==> config.mk <==
export PLATFORM = asap7
export DESIGN_NAME = mem_port_arbiter
export DESIGN_NICKNAME = d
export VERILOG_FILES = /design/src/rtl/mem_port_arbiter.sv
export SDC_FILE = /design/constraint.sdc
export NUM_CORES = 1
export LEC_CHECK = 0
export BUFFER_PORTS_ARGS = -buffer_cell BUFx2_ASAP7_75t_R
export CORE_AREA = 1 1 26.7 26.9
export CORNER = WC
export CTS_BUF_LIST = BUFx4_ASAP7_75t_R BUFx8_ASAP7_75t_R BUFx16f_ASAP7_75t_R
export DETAILED_ROUTE_END_ITERATION = 8
export DIE_AREA = 0 0 27.7 27.9
export GPL_TIMING_DRIVEN = 0
export PLACE_DENSITY_LB_ADDON = 0.2
export SLEW_MARGIN = 30
export SYNTH_ARGS = -nofsm -noshare
export SYNTH_HDL_FRONTEND = slang
export SYNTH_SLANG_ARGS = --single-unit
==> constraint.sdc <==
# times in ps, capacitances in fF
create_clock -name clk -period 410 [get_ports clk]
set_input_delay 61.5 -clock clk [delete_from_list [all_inputs] [get_ports clk]]
set_output_delay 61.5 -clock clk [all_outputs]
set_load 5 [all_outputs]
==> src/rtl/mem_port_arbiter.sv <==
// Shares one 128-bit block-memory port between the I-cache (port 0) and the D-cache (port 1).
// Define ARB_ROUND_ROBIN_EN for round-robin on simultaneous requests; otherwise port 1 has fixed priority.
module mem_port_arbiter #(
   parameter int ADDR_W  = 12,
   parameter int BLK_W   = 128,
   parameter int TIMEOUT = 255
) (
   input  logic              clk,
   input  logic              rst,
   input  logic [ADDR_W-1:0] m0_req_addr,
   input  logic              m0_req_rw,
   input  logic              m0_req_valid,
   input  logic [BLK_W-1:0]  m0_data_write,
   output logic [BLK_W-1:0]  m0_data_read,
   output logic              m0_ready,
   input  logic [ADDR_W-1:0] m1_req_addr,
   input  logic              m1_req_rw,
   input  logic              m1_req_valid,
   input  logic [BLK_W-1:0]  m1_data_write,
   output logic [BLK_W-1:0]  m1_data_read,
   output logic              m1_ready,
   output logic [ADDR_W-1:0] mem_req_addr,
   output logic              mem_req_rw,
   output logic              mem_req_valid,
   output logic [BLK_W-1:0]  mem_data_write,
   input  logic [BLK_W-1:0]  mem_data_read,
   input  logic              mem_ready,
   output logic [1:0]        grant,
   output logic              timeout_err
);

   typedef enum logic [1:0] {IDLE, BUSY, RELEASE} state_t;

   localparam logic [7:0] WAIT_LAST = 8'(TIMEOUT - 1);

   state_t     state_q, state_d;
   logic       owner_q, owner_d;
   logic [7:0] wait_cnt_q, wait_cnt_d;
   logic       timeout_err_q, timeout_err_d;
   logic       busy;
   logic       own_valid;
   logic       winner;

   assign busy      = (state_q == BUSY);
   assign own_valid = owner_q ? m1_req_valid : m0_req_valid;

`ifdef ARB_ROUND_ROBIN_EN
   logic last_grant_q, last_grant_d;

   // On a tie the port that did not win last time goes first.
   always_comb begin
      winner = m1_req_valid;
      if (m0_req_valid && m1_req_valid) winner = ~last_grant_q;
   end

   always_comb begin
      last_grant_d = last_grant_q;
      if (state_q == IDLE && (m0_req_valid || m1_req_valid)) last_grant_d = winner;
   end

   always_ff @(posedge clk or posedge rst) begin
      if (rst) last_grant_q <= 1'b1;
      else     last_grant_q <= last_grant_d;
   end
`else
   assign winner = m1_req_valid;
`endif

   always_comb begin
      state_d       = state_q;
      owner_d       = owner_q;
      wait_cnt_d    = wait_cnt_q;
      timeout_err_d = timeout_err_q;
      case (state_q)
         IDLE: begin
            if (m0_req_valid || m1_req_valid) begin
               state_d    = BUSY;
               owner_d    = winner;
               wait_cnt_d = '0;
            end
         end
         BUSY: begin
            if (mem_ready) begin
               state_d = RELEASE;
            end else if (!own_valid) begin
               state_d = IDLE;
            end else if (wait_cnt_q == WAIT_LAST) begin
               // Memory never answered: flag it and free the port.
               timeout_err_d = 1'b1;
               state_d       = RELEASE;
            end else if (wait_cnt_q != 8'hFF) begin
               wait_cnt_d = wait_cnt_q + 8'd1;
            end
         end
         RELEASE: state_d = IDLE;
         default: state_d = IDLE;
      endcase
   end

   always_ff @(posedge clk or posedge rst) begin
      if (rst) begin
         state_q       <= IDLE;
         owner_q       <= 1'b0;
         wait_cnt_q    <= '0;
         timeout_err_q <= 1'b0;
      end else begin
         state_q       <= state_d;
         owner_q       <= owner_d;
         wait_cnt_q    <= wait_cnt_d;
         timeout_err_q <= timeout_err_d;
      end
   end

   // Memory side is a pure mux so a request reaches memory the cycle the grant starts.
   assign grant          = busy ? (owner_q ? 2'b10 : 2'b01) : 2'b00;
   assign mem_req_valid  = busy & own_valid;
   assign mem_req_addr   = busy ? (owner_q ? m1_req_addr : m0_req_addr) : '0;
   assign mem_req_rw     = busy & (owner_q ? m1_req_rw : m0_req_rw);
   assign mem_data_write = busy ? (owner_q ? m1_data_write : m0_data_write) : '0;

   assign m0_data_read = mem_data_read;
   assign m1_data_read = mem_data_read;
   assign m0_ready     = mem_ready & busy & ~owner_q;
   assign m1_ready     = mem_ready & busy & owner_q;
   assign timeout_err  = timeout_err_q;

endmodule

=== Word level (Yosys, flattened, before mapping) ===
Index checks and enable logic that the tools add are counted.

* Mux-type cells: 19
* Bitwise operators: 7
* Reductions and logical operators: 7
* Equal/unequal tests: 9
* Add/sub/neg operators: 1

{| class="wikitable"
|+ Operator list
! kind !! number
|-
| 128-bit two-way mux || 2
|-
| 8-bit two-way mux || 5
|-
| 12-bit two-way mux || 2
|-
| 8-bit case mux with 2 select lines || 1
|-
| 2-bit two-way mux || 6
|-
| 8-bit by 1-bit adder with 8-bit output (second input constant) || 1
|-
| 8-bit == test (second input constant) || 1
|-
| 8-bit != test (second input constant) || 1
|-
| 2-bit != test (second input constant) || 3
|-
| 6-bit AND reduction || 1
|-
| 1-bit AND || 5
|-
| 2-bit by 1-bit != test with 1-bit output (second input constant) || 2
|-
| 4-bit by 3-bit != test with 1-bit output (second input constant) || 1
|-
| 2-bit case mux with 2 select lines || 1
|-
| 2-bit AND reduction || 2
|-
| 4-bit AND reduction || 1
|-
| 2-bit by 1-bit == test with 1-bit output (second input constant) || 1
|-
| 2-bit zero test || 1
|-
| 1-bit two-way mux || 2
|-
| 1-bit inverter || 2
|-
| 2-bit nonzero test || 1
|-
| 1-bit logical OR || 1
|}

* Input bits: 415
* Output and inout bits: 403
* Register bits: 12
* Logic and storage cells: 47

=== Depth between registers and ports, before layout ===
Gate-level depths: netlist (run 1).

* Word-level depth: 6
* Mapped depth: 7
* Gate-level depth less buffers: 5

=== Worst setup path before layout (run 1) ===
No wires, ideal clock.

* Kind: reg-to-reg
* Start: register wait_cnt_q[5]
* End: register wait_cnt_q[2]
* Arrival: 409.0 ps
* Data required time: 373.9 ps
* Path buffers: 2
* Setup slack: -35.1 ps
* Setup time: 36.1 ps
* Clock period less this slack: 445.1 ps
* Cell stages (with the launch flop): 8
* Path through: DFFASRHQNx1 BUFx6f OR5x1 OR4x1 OA211x2 BUFx6f AO21x2 NAND2x2

* Word-level cells in the longest chain between the ends: 3
* Elaborated cells between the ends (all ways): 5
* Those cells by class: 4 x eq/ne; 1 x reduce/logical

{| class="wikitable"
|+ RTL lines
! element !! line !! source
|-
| start, declared || 38 || <nowiki>logic [7:0] wait_cnt_q, wait_cnt_d;</nowiki>
|-
| start signal, assigned || 109 || <nowiki>wait_cnt_q <= wait_cnt_d;</nowiki>
|-
| 8-bit != test / 8-bit == test (equally long branches) || 91, 87 ||
|-
| 2-bit by 1-bit != test with 1-bit output (no line) / 2-bit != test (equally long branches) || - ||
|-
| 6-bit AND reduction (no line) * || - ||
|}

Every way passes the cells marked *; elsewhere a longest branch is shown, timed or not.
A chain may end at the register's enable or synchronous reset.

=== Worst setup path after layout (run 1) ===
* Start: register owner_q
* End: output mem_data_write[88]

* Word-level cells in the longest chain between the ends: 2

{| class="wikitable"
|+ RTL lines
! element !! line !! source
|-
| start, declared || 37 || <nowiki>logic owner_q, owner_d;</nowiki>
|-
| start signal, assigned || 108 || <nowiki>owner_q <= owner_d;</nowiki>
|-
| 128-bit two-way mux (2 in series) || 119 || <nowiki>assign mem_data_write = busy ? (owner_q ? m1_data_write : m0_data_write) : '0;</nowiki>
|-
| end, declared || 25 || <nowiki>output logic [BLK_W-1:0] mem_data_write,</nowiki>
|}

No other way between the ends.

==> metrics.cfg, run 1 <==
[synthesis]
yosys-top-cells-area=AND2x2, BUFx2, AO21x1
synth_fa_ha_area_share_pct=0
seq_area_frac_synth_pct=6.408
synth_area_leader_cell=AND2x2
synthXorXnorAreaFrac_pct=0
syn_area_per_cell_um2=0.08710
ys_warn_count=1
synth_compound_area_share_pct=21.26
synth_cells=815
yosys.area_share.simple_pct=39.29
syn-cell-area_um2=70.99
synth-seq-cells=12
ys_types=27
synth_comb_area_leader=simple AND/OR/NAND/NOR gates
synth_top_area_share_pct=35.37

[routing]
wl_per_cell_um=2.473
vias=9527
drc=0
ant_nets=0
dr.pass1.iters=3
drtIter0Drc=74
wl_m2_um=1496
viasPerCell=5.379
wl_um=4379
wl_m4_um=637
top_layer=M5
m3_length_um=1627

[worst_setup_path]
startpoint_type=flop
cpMaxStageDelayCell=DFFASRHQNx1
cp.arrival_ps=408
r2r_end=wait_cnt_q[6]$_DFFE_PP0P_
path_buf_inv=4
worstPathCellList=BUFx6f -> BUFx6f -> BUFx6f -> AND2x2 -> AO21x1 -> AND2x2 -> BUFx3
crit_path_max_fanout=10
cp_top_family=buffers and inverters
r2r_cells=8
r2r_start=owner_q$_DFFE_PP0P_
required_ps=349
worstSetupPathType=reg2out
crit_path_end_kind=primary output
rrSetupSlack_ps=-28
cpPeakStageDelay_ps=90
path_depth=7
cp_common_cell=BUFx6f

[place]
dp.final_hpwl_um=3885
post-place-ws_ps=-146.4
gp_congestion=0.5854
io_buffers=689

[global_routing]
grt_overflow=0
grt_max_degree=13
gr-usage-all-layers_pct=6.222
grt_pass1_wl_um=5900
grt_pass1_vias=9597

[floorplan]
die_h_um=27.90
core_area_um2=657.9
ios=818
initial_core_util_pct=10.79
rows=95
fp.dieW_um=27.70
die-area_um2=772.8

[timing]
worstMarginPinSlew_ps=173.5
setup_viol=149
fin_tns_setup_ps=-7265
setup_slack_ps=-59.96
timing.hold.ws_ps=45.94
period_share_pct=114.6
max_freq_mhz=2128
drv_slew=0
final_hold_viol_count=0
timing.slew.headroom_pct=45.79
fin_crit_ps=470.0
worst_clock_skew_ps=1.604
rsz0062_at_grt=yes

[pwr]
p_per_area_nw_per_um2=10550
vdd_drop_max_mv=1.985
power_leakage_nw=2073

[run_status]
failed_checks=negative setup slack
status=finished, violations left

[clock_network]
cts_buffer_depth=2
cts_root_buffer=BUFx8
clk_pin_slew_ps=18
clk_latency_ps=61
cts_inserted_buffers=3
clock_sinks=12
h-tree-depth=1
cts_tree=built
cts_hold_buf=0

[layout]
final.fill_count=3060
nNetsFinal=1949
layout_commonest_cell=BUFx2
final-seq-area_um2=4.549
final_cell_mix=BUFx2, AND2x2, AO21x1, BUFx3, BUFx6f
utilization_pct=21.04
area_delta_synth_final_pct=94.97
drive_gt1_share_pct=86.43
multi_input_area_um2=43.33
antennaDiodeCount=0

[flow_run]
drv_cap=0

[worst_hold_path]
hold_class=in2async

[registers in the layout (all words and copies together), names as in the netlist]
| name | flops |
|---|---|
| wait_cnt_q | 8 |
| state_q | 2 |
| timeout_err | 1 |
| owner_q | 1 |
[timing repair]
item	4_1_cts	5_1_grt
pin swaps	2	1
gates cloned	3	0
gates resized for setup	280	52
setup buffers	11	1
setup endpoints to repair	155	155
hold endpoints to repair	0	0
[Yosys cell counts (all sizes together)]
| library cell | number |
|---|---|
| OR2 | 2 |
| NOR3 | 1 |
| OR4 | 6 |
| NOR2 | 3 |
| OA21 | 6 |
| AO31 | 1 |
| TIEHI | 1 |
| DFFASRHQN | 12 |
| OA211 | 2 |
| AO21 | 146 |
| AND3 | 6 |
| AOI21 | 2 |
| NAND2 | 7 |
| BUF | 309 |
| OR3 | 2 |
| OAI21 | 6 |
| OR5 | 1 |
| OAI22 | 1 |
| AO32 | 1 |
| AND2 | 287 |
| INV | 13 |
[cell families (layout without fill, tap and decap cells)]
| group | after synthesis | in the layout |
|---|---|---|
| AOI/OAI and AO/OA | 165 | 165 |
| buffers and inverters | 322 | 1029 |
| DFF | 12 | 12 |
| other | 1 | 12 |
| and+or+nand+nor | 315 | 315 |
[worst max path at each step]
stage | endpoint | startpoint
after floorplan | wait_cnt_q[2]$_DFFE_PP0P_ | wait_cnt_q[3]$_DFFE_PP0P_
after global placement | mem_data_write[110] | owner_q$_DFFE_PP0P_
after detailed placement | mem_data_write[110] | owner_q$_DFFE_PP0P_
after CTS | mem_data_write[110] | owner_q$_DFFE_PP0P_
after global routing | mem_data_write[9] | owner_q$_DFFE_PP0P_
final | mem_data_write[88] | owner_q$_DFFE_PP0P_
[stage by stage]
step	total power, W	cells	instance area [µm²]
2_1_floorplan	0.0009130	826	71.47
3_3_place_gp	0.001243	1753	128.6
3_5_place_dp	0.001241	1753	128.6
4_1_cts	0.001451	1770	136.5
5_1_grt	0.001526	1771	138.4
6_report	0.001460	1771	138.4
[routing by layer]
metal / track usage [%] / up-vias
M7: 0 / -
M6: 0 / 0
M5: 4.185 / 0
M4: 3.933 / 480
M3: 10.59 / 949
M2: 12.36 / 4358
M1: - / 3740
[where the power goes]
group | switching (W) | internal [W] | leakage [nW] | total [W]
Clock | 0.0000100 | 0.0000258 | 13.2 | 0.0000358
Sequential | 0.00000500 | 0.0000291 | 23.9 | 0.0000341
Combinational | 0.000694 | 0.000694 | 2040 | 0.00139
Total | 0.000709 | 0.000749 | 2070 | 0.00146
[layout make-up]
cell class / instances / area share, %
Timing Repair Buffer: 704 / 40.17
Clock buffer: 4 / 0.5056
Tap cell: 238 / 5.014
Buffer: 308 / 18.85
Multi-Input combinational cell: 480 / 31.31
Tie cell: 12 / 0.3792
Inverter: 13 / 0.4951
Sequential cell: 12 / 3.287
Note: power is estimated with default switching activity, not from simulation.
==> run 2, diff against run 1 <==
--- a/config.mk
+++ b/config.mk
@@ -17,3 +17,4 @@
 export SYNTH_ARGS = -nofsm -noshare
 export SYNTH_HDL_FRONTEND = slang
 export SYNTH_SLANG_ARGS = --single-unit
+export TNS_END_PERCENT = 30
==> run 2 against run 1 <==
Compared with the run above:
- the run still ends with negative setup slack unresolved
- sequential share of layout area shrank 0.084 points
- final area grew 2.6%
- hold slack lost 0.30 ps
- die area is the same
- setup slack gained 2.0 ps
==> metrics.cfg, run 2 (synthesis results as in run 1) <==
[global_routing]
grt_overflow=0
grt_pass1_vias=9486
use_m3_pct=10.61
grt_pass1_wl_um=5796
use_m2_pct=11.65
m4_usage_pct=3.868
gr-usage-all-layers_pct=6.119
grt_max_degree=13
grt-busiest-layer=M2

[timing]
rsz0062_at_grt=yes
period_share_pct=114.1
setup_viol=153
timing.slew.headroom_pct=47.04
setup_slack_ps=-57.93
final_hold_viol_count=0
drv_slew=0
fin_crit_ps=467.9
fin_tns_setup_ps=-7006
max_freq_mhz=2137
worstMarginPinSlew_ps=169.5
worst_clock_skew_ps=1.311

[routing]
wl_per_cell_um=2.459
drtIter0Drc=82
ant_nets=0
dr.pass1.iters=3
wl_m4_um=625
wl_um=4345
wl_m2_um=1420
vias=9434
drc=0
m3_length_um=1653
viasPerCell=5.339

[worst_setup_path]
cpPeakStageDelay_ps=90
r2r_cells=6
required_ps=349
startpoint_type=flop
crit_path_end_kind=primary output
worstSetupPathType=reg2out
crit_path_max_fanout=8
cpMaxStageDelayCell=DFFASRHQNx1
worstPathCellList=BUFx6f -> BUFx12f -> BUFx12f -> AND2x4 -> AO21x1 -> AND2x2 -> BUFx6f
cp.arrival_ps=406

[place]
dp.final_hpwl_um=3902
io_buffers=689
gp_congestion=0.5865
placed_cells=1753

[run_status]
failed_checks=negative setup slack
status=finished, violations left

[layout]
area_delta_synth_final_pct=100.1
largest_reg_flops=8
final-seq-area_um2=4.549
top_regs=wait_cnt_q x8, state_q x2
nNetsFinal=1946
largest_register=wait_cnt_q
layout_commonest_cell=BUFx2
drive_gt1_share_pct=86.27
final_cell_mix=BUFx2, AND2x2, AO21x1, BUFx6f, BUFx3
antennaDiodeCount=0
final.fill_count=3073
final_cells=1767
multi_input_area_um2=43.62

[clock_network]
cts_root_buffer=BUFx8
cts_buffer_depth=2
clock_sinks=12
clk_latency_ps=60
h-tree-depth=1
clk_pin_slew_ps=17
cts_tree=built
cts_hold_buf=0
cts_inserted_buffers=3

[floorplan]
die_h_um=27.90
core_area_um2=657.9
ios=818
rows=95
die-area_um2=772.8
initial_core_util_pct=10.79
fp.dieW_um=27.70

[pwr]
vdd_drop_max_mv=2.448
p_per_area_nw_per_um2=10720
power_leakage_nw=2213

[worst_hold_path]
hold_class=in2async

[flow_run]
drv_cap=0

-- run 2: through the flow --
step	worst slack [ps]	total power, W	util [%]	area [µm²]	hold WS, ps
after floorplan	-17.08	0.0009130	-	71.47	72.15
after global placement	-138.0	0.001241	19.55	128.6	79.83
after detailed placement	-142.1	0.001240	19.55	128.6	81.33
after CTS	-66.02	0.001456	20.86	137.2	48.42
after global routing	-73.58	0.001591	21.59	142.0	53.90
final	-57.93	0.001523	21.59	142.0	45.64
-- run 2: final timing paths --
path / slack, ps / to / from
max in group asynchronous: 334 / state_q[1]$_DFFE_PP0P_ / rst
min in group clk: 49 / state_q[1]$_DFFE_PP0P_ / mem_ready
worst max-delay path: -58 / mem_data_write[87] / owner_q$_DFFE_PP0P_
worst min register to register: 82 / wait_cnt_q[7]$_DFFE_PP0P_ / wait_cnt_q[7]$_DFFE_PP0P_
worst min-delay path: 46 / wait_cnt_q[0]$_DFFE_PP0P_ / rst
worst max register to register: -38 / wait_cnt_q[6]$_DFFE_PP0P_ / wait_cnt_q[3]$_DFFE_PP0P_
-- run 2: layout make-up --
type,instances,share of cell area [%]
Clock buffer,3,0.3696
Tie cell,12,0.3696
Timing Repair Buffer,700,41.06
Multi-Input combinational cell,480,30.72
Inverter,13,0.4825
Tap cell,238,4.887
Sequential cell,12,3.203
Buffer,309,18.91
-- run 2: power by group --
group          total (W)  internal, W  switching, W
combinational    0.00146     0.000755      0.000703
sequential     0.0000342    0.0000291    0.00000509
clock          0.0000286    0.0000194    0.00000916
total            0.00152     0.000804      0.000717
-- run 2: repair_timing --
item / in CTS / in global routing
setup endpoints to repair: 157 / 154
setup buffers: 5 / 1
pin swaps: 2 / 7
gates cloned: 1 / 4
gates resized for setup: 298 / 138
-- run 2: routing by layer --
| metal | up-vias | part of all wire, % |
|---|---|---|
| M1 | 3733 | - |
| M2 | 4237 | 33 |
| M3 | 963 | 38 |
| M4 | 499 | 14 |
| M5 | 2 | 15 |
| M6 | 0 | 0 |
| M7 | - | 0 |
-- run 2: critical path: cells and delay by family, from the launching register on --
family	cells	cell delay, ps
buffers and inverters	4	145
and+or+nand+nor	2	64
AOI/OAI and AO/OA	1	39
DFF	1	90
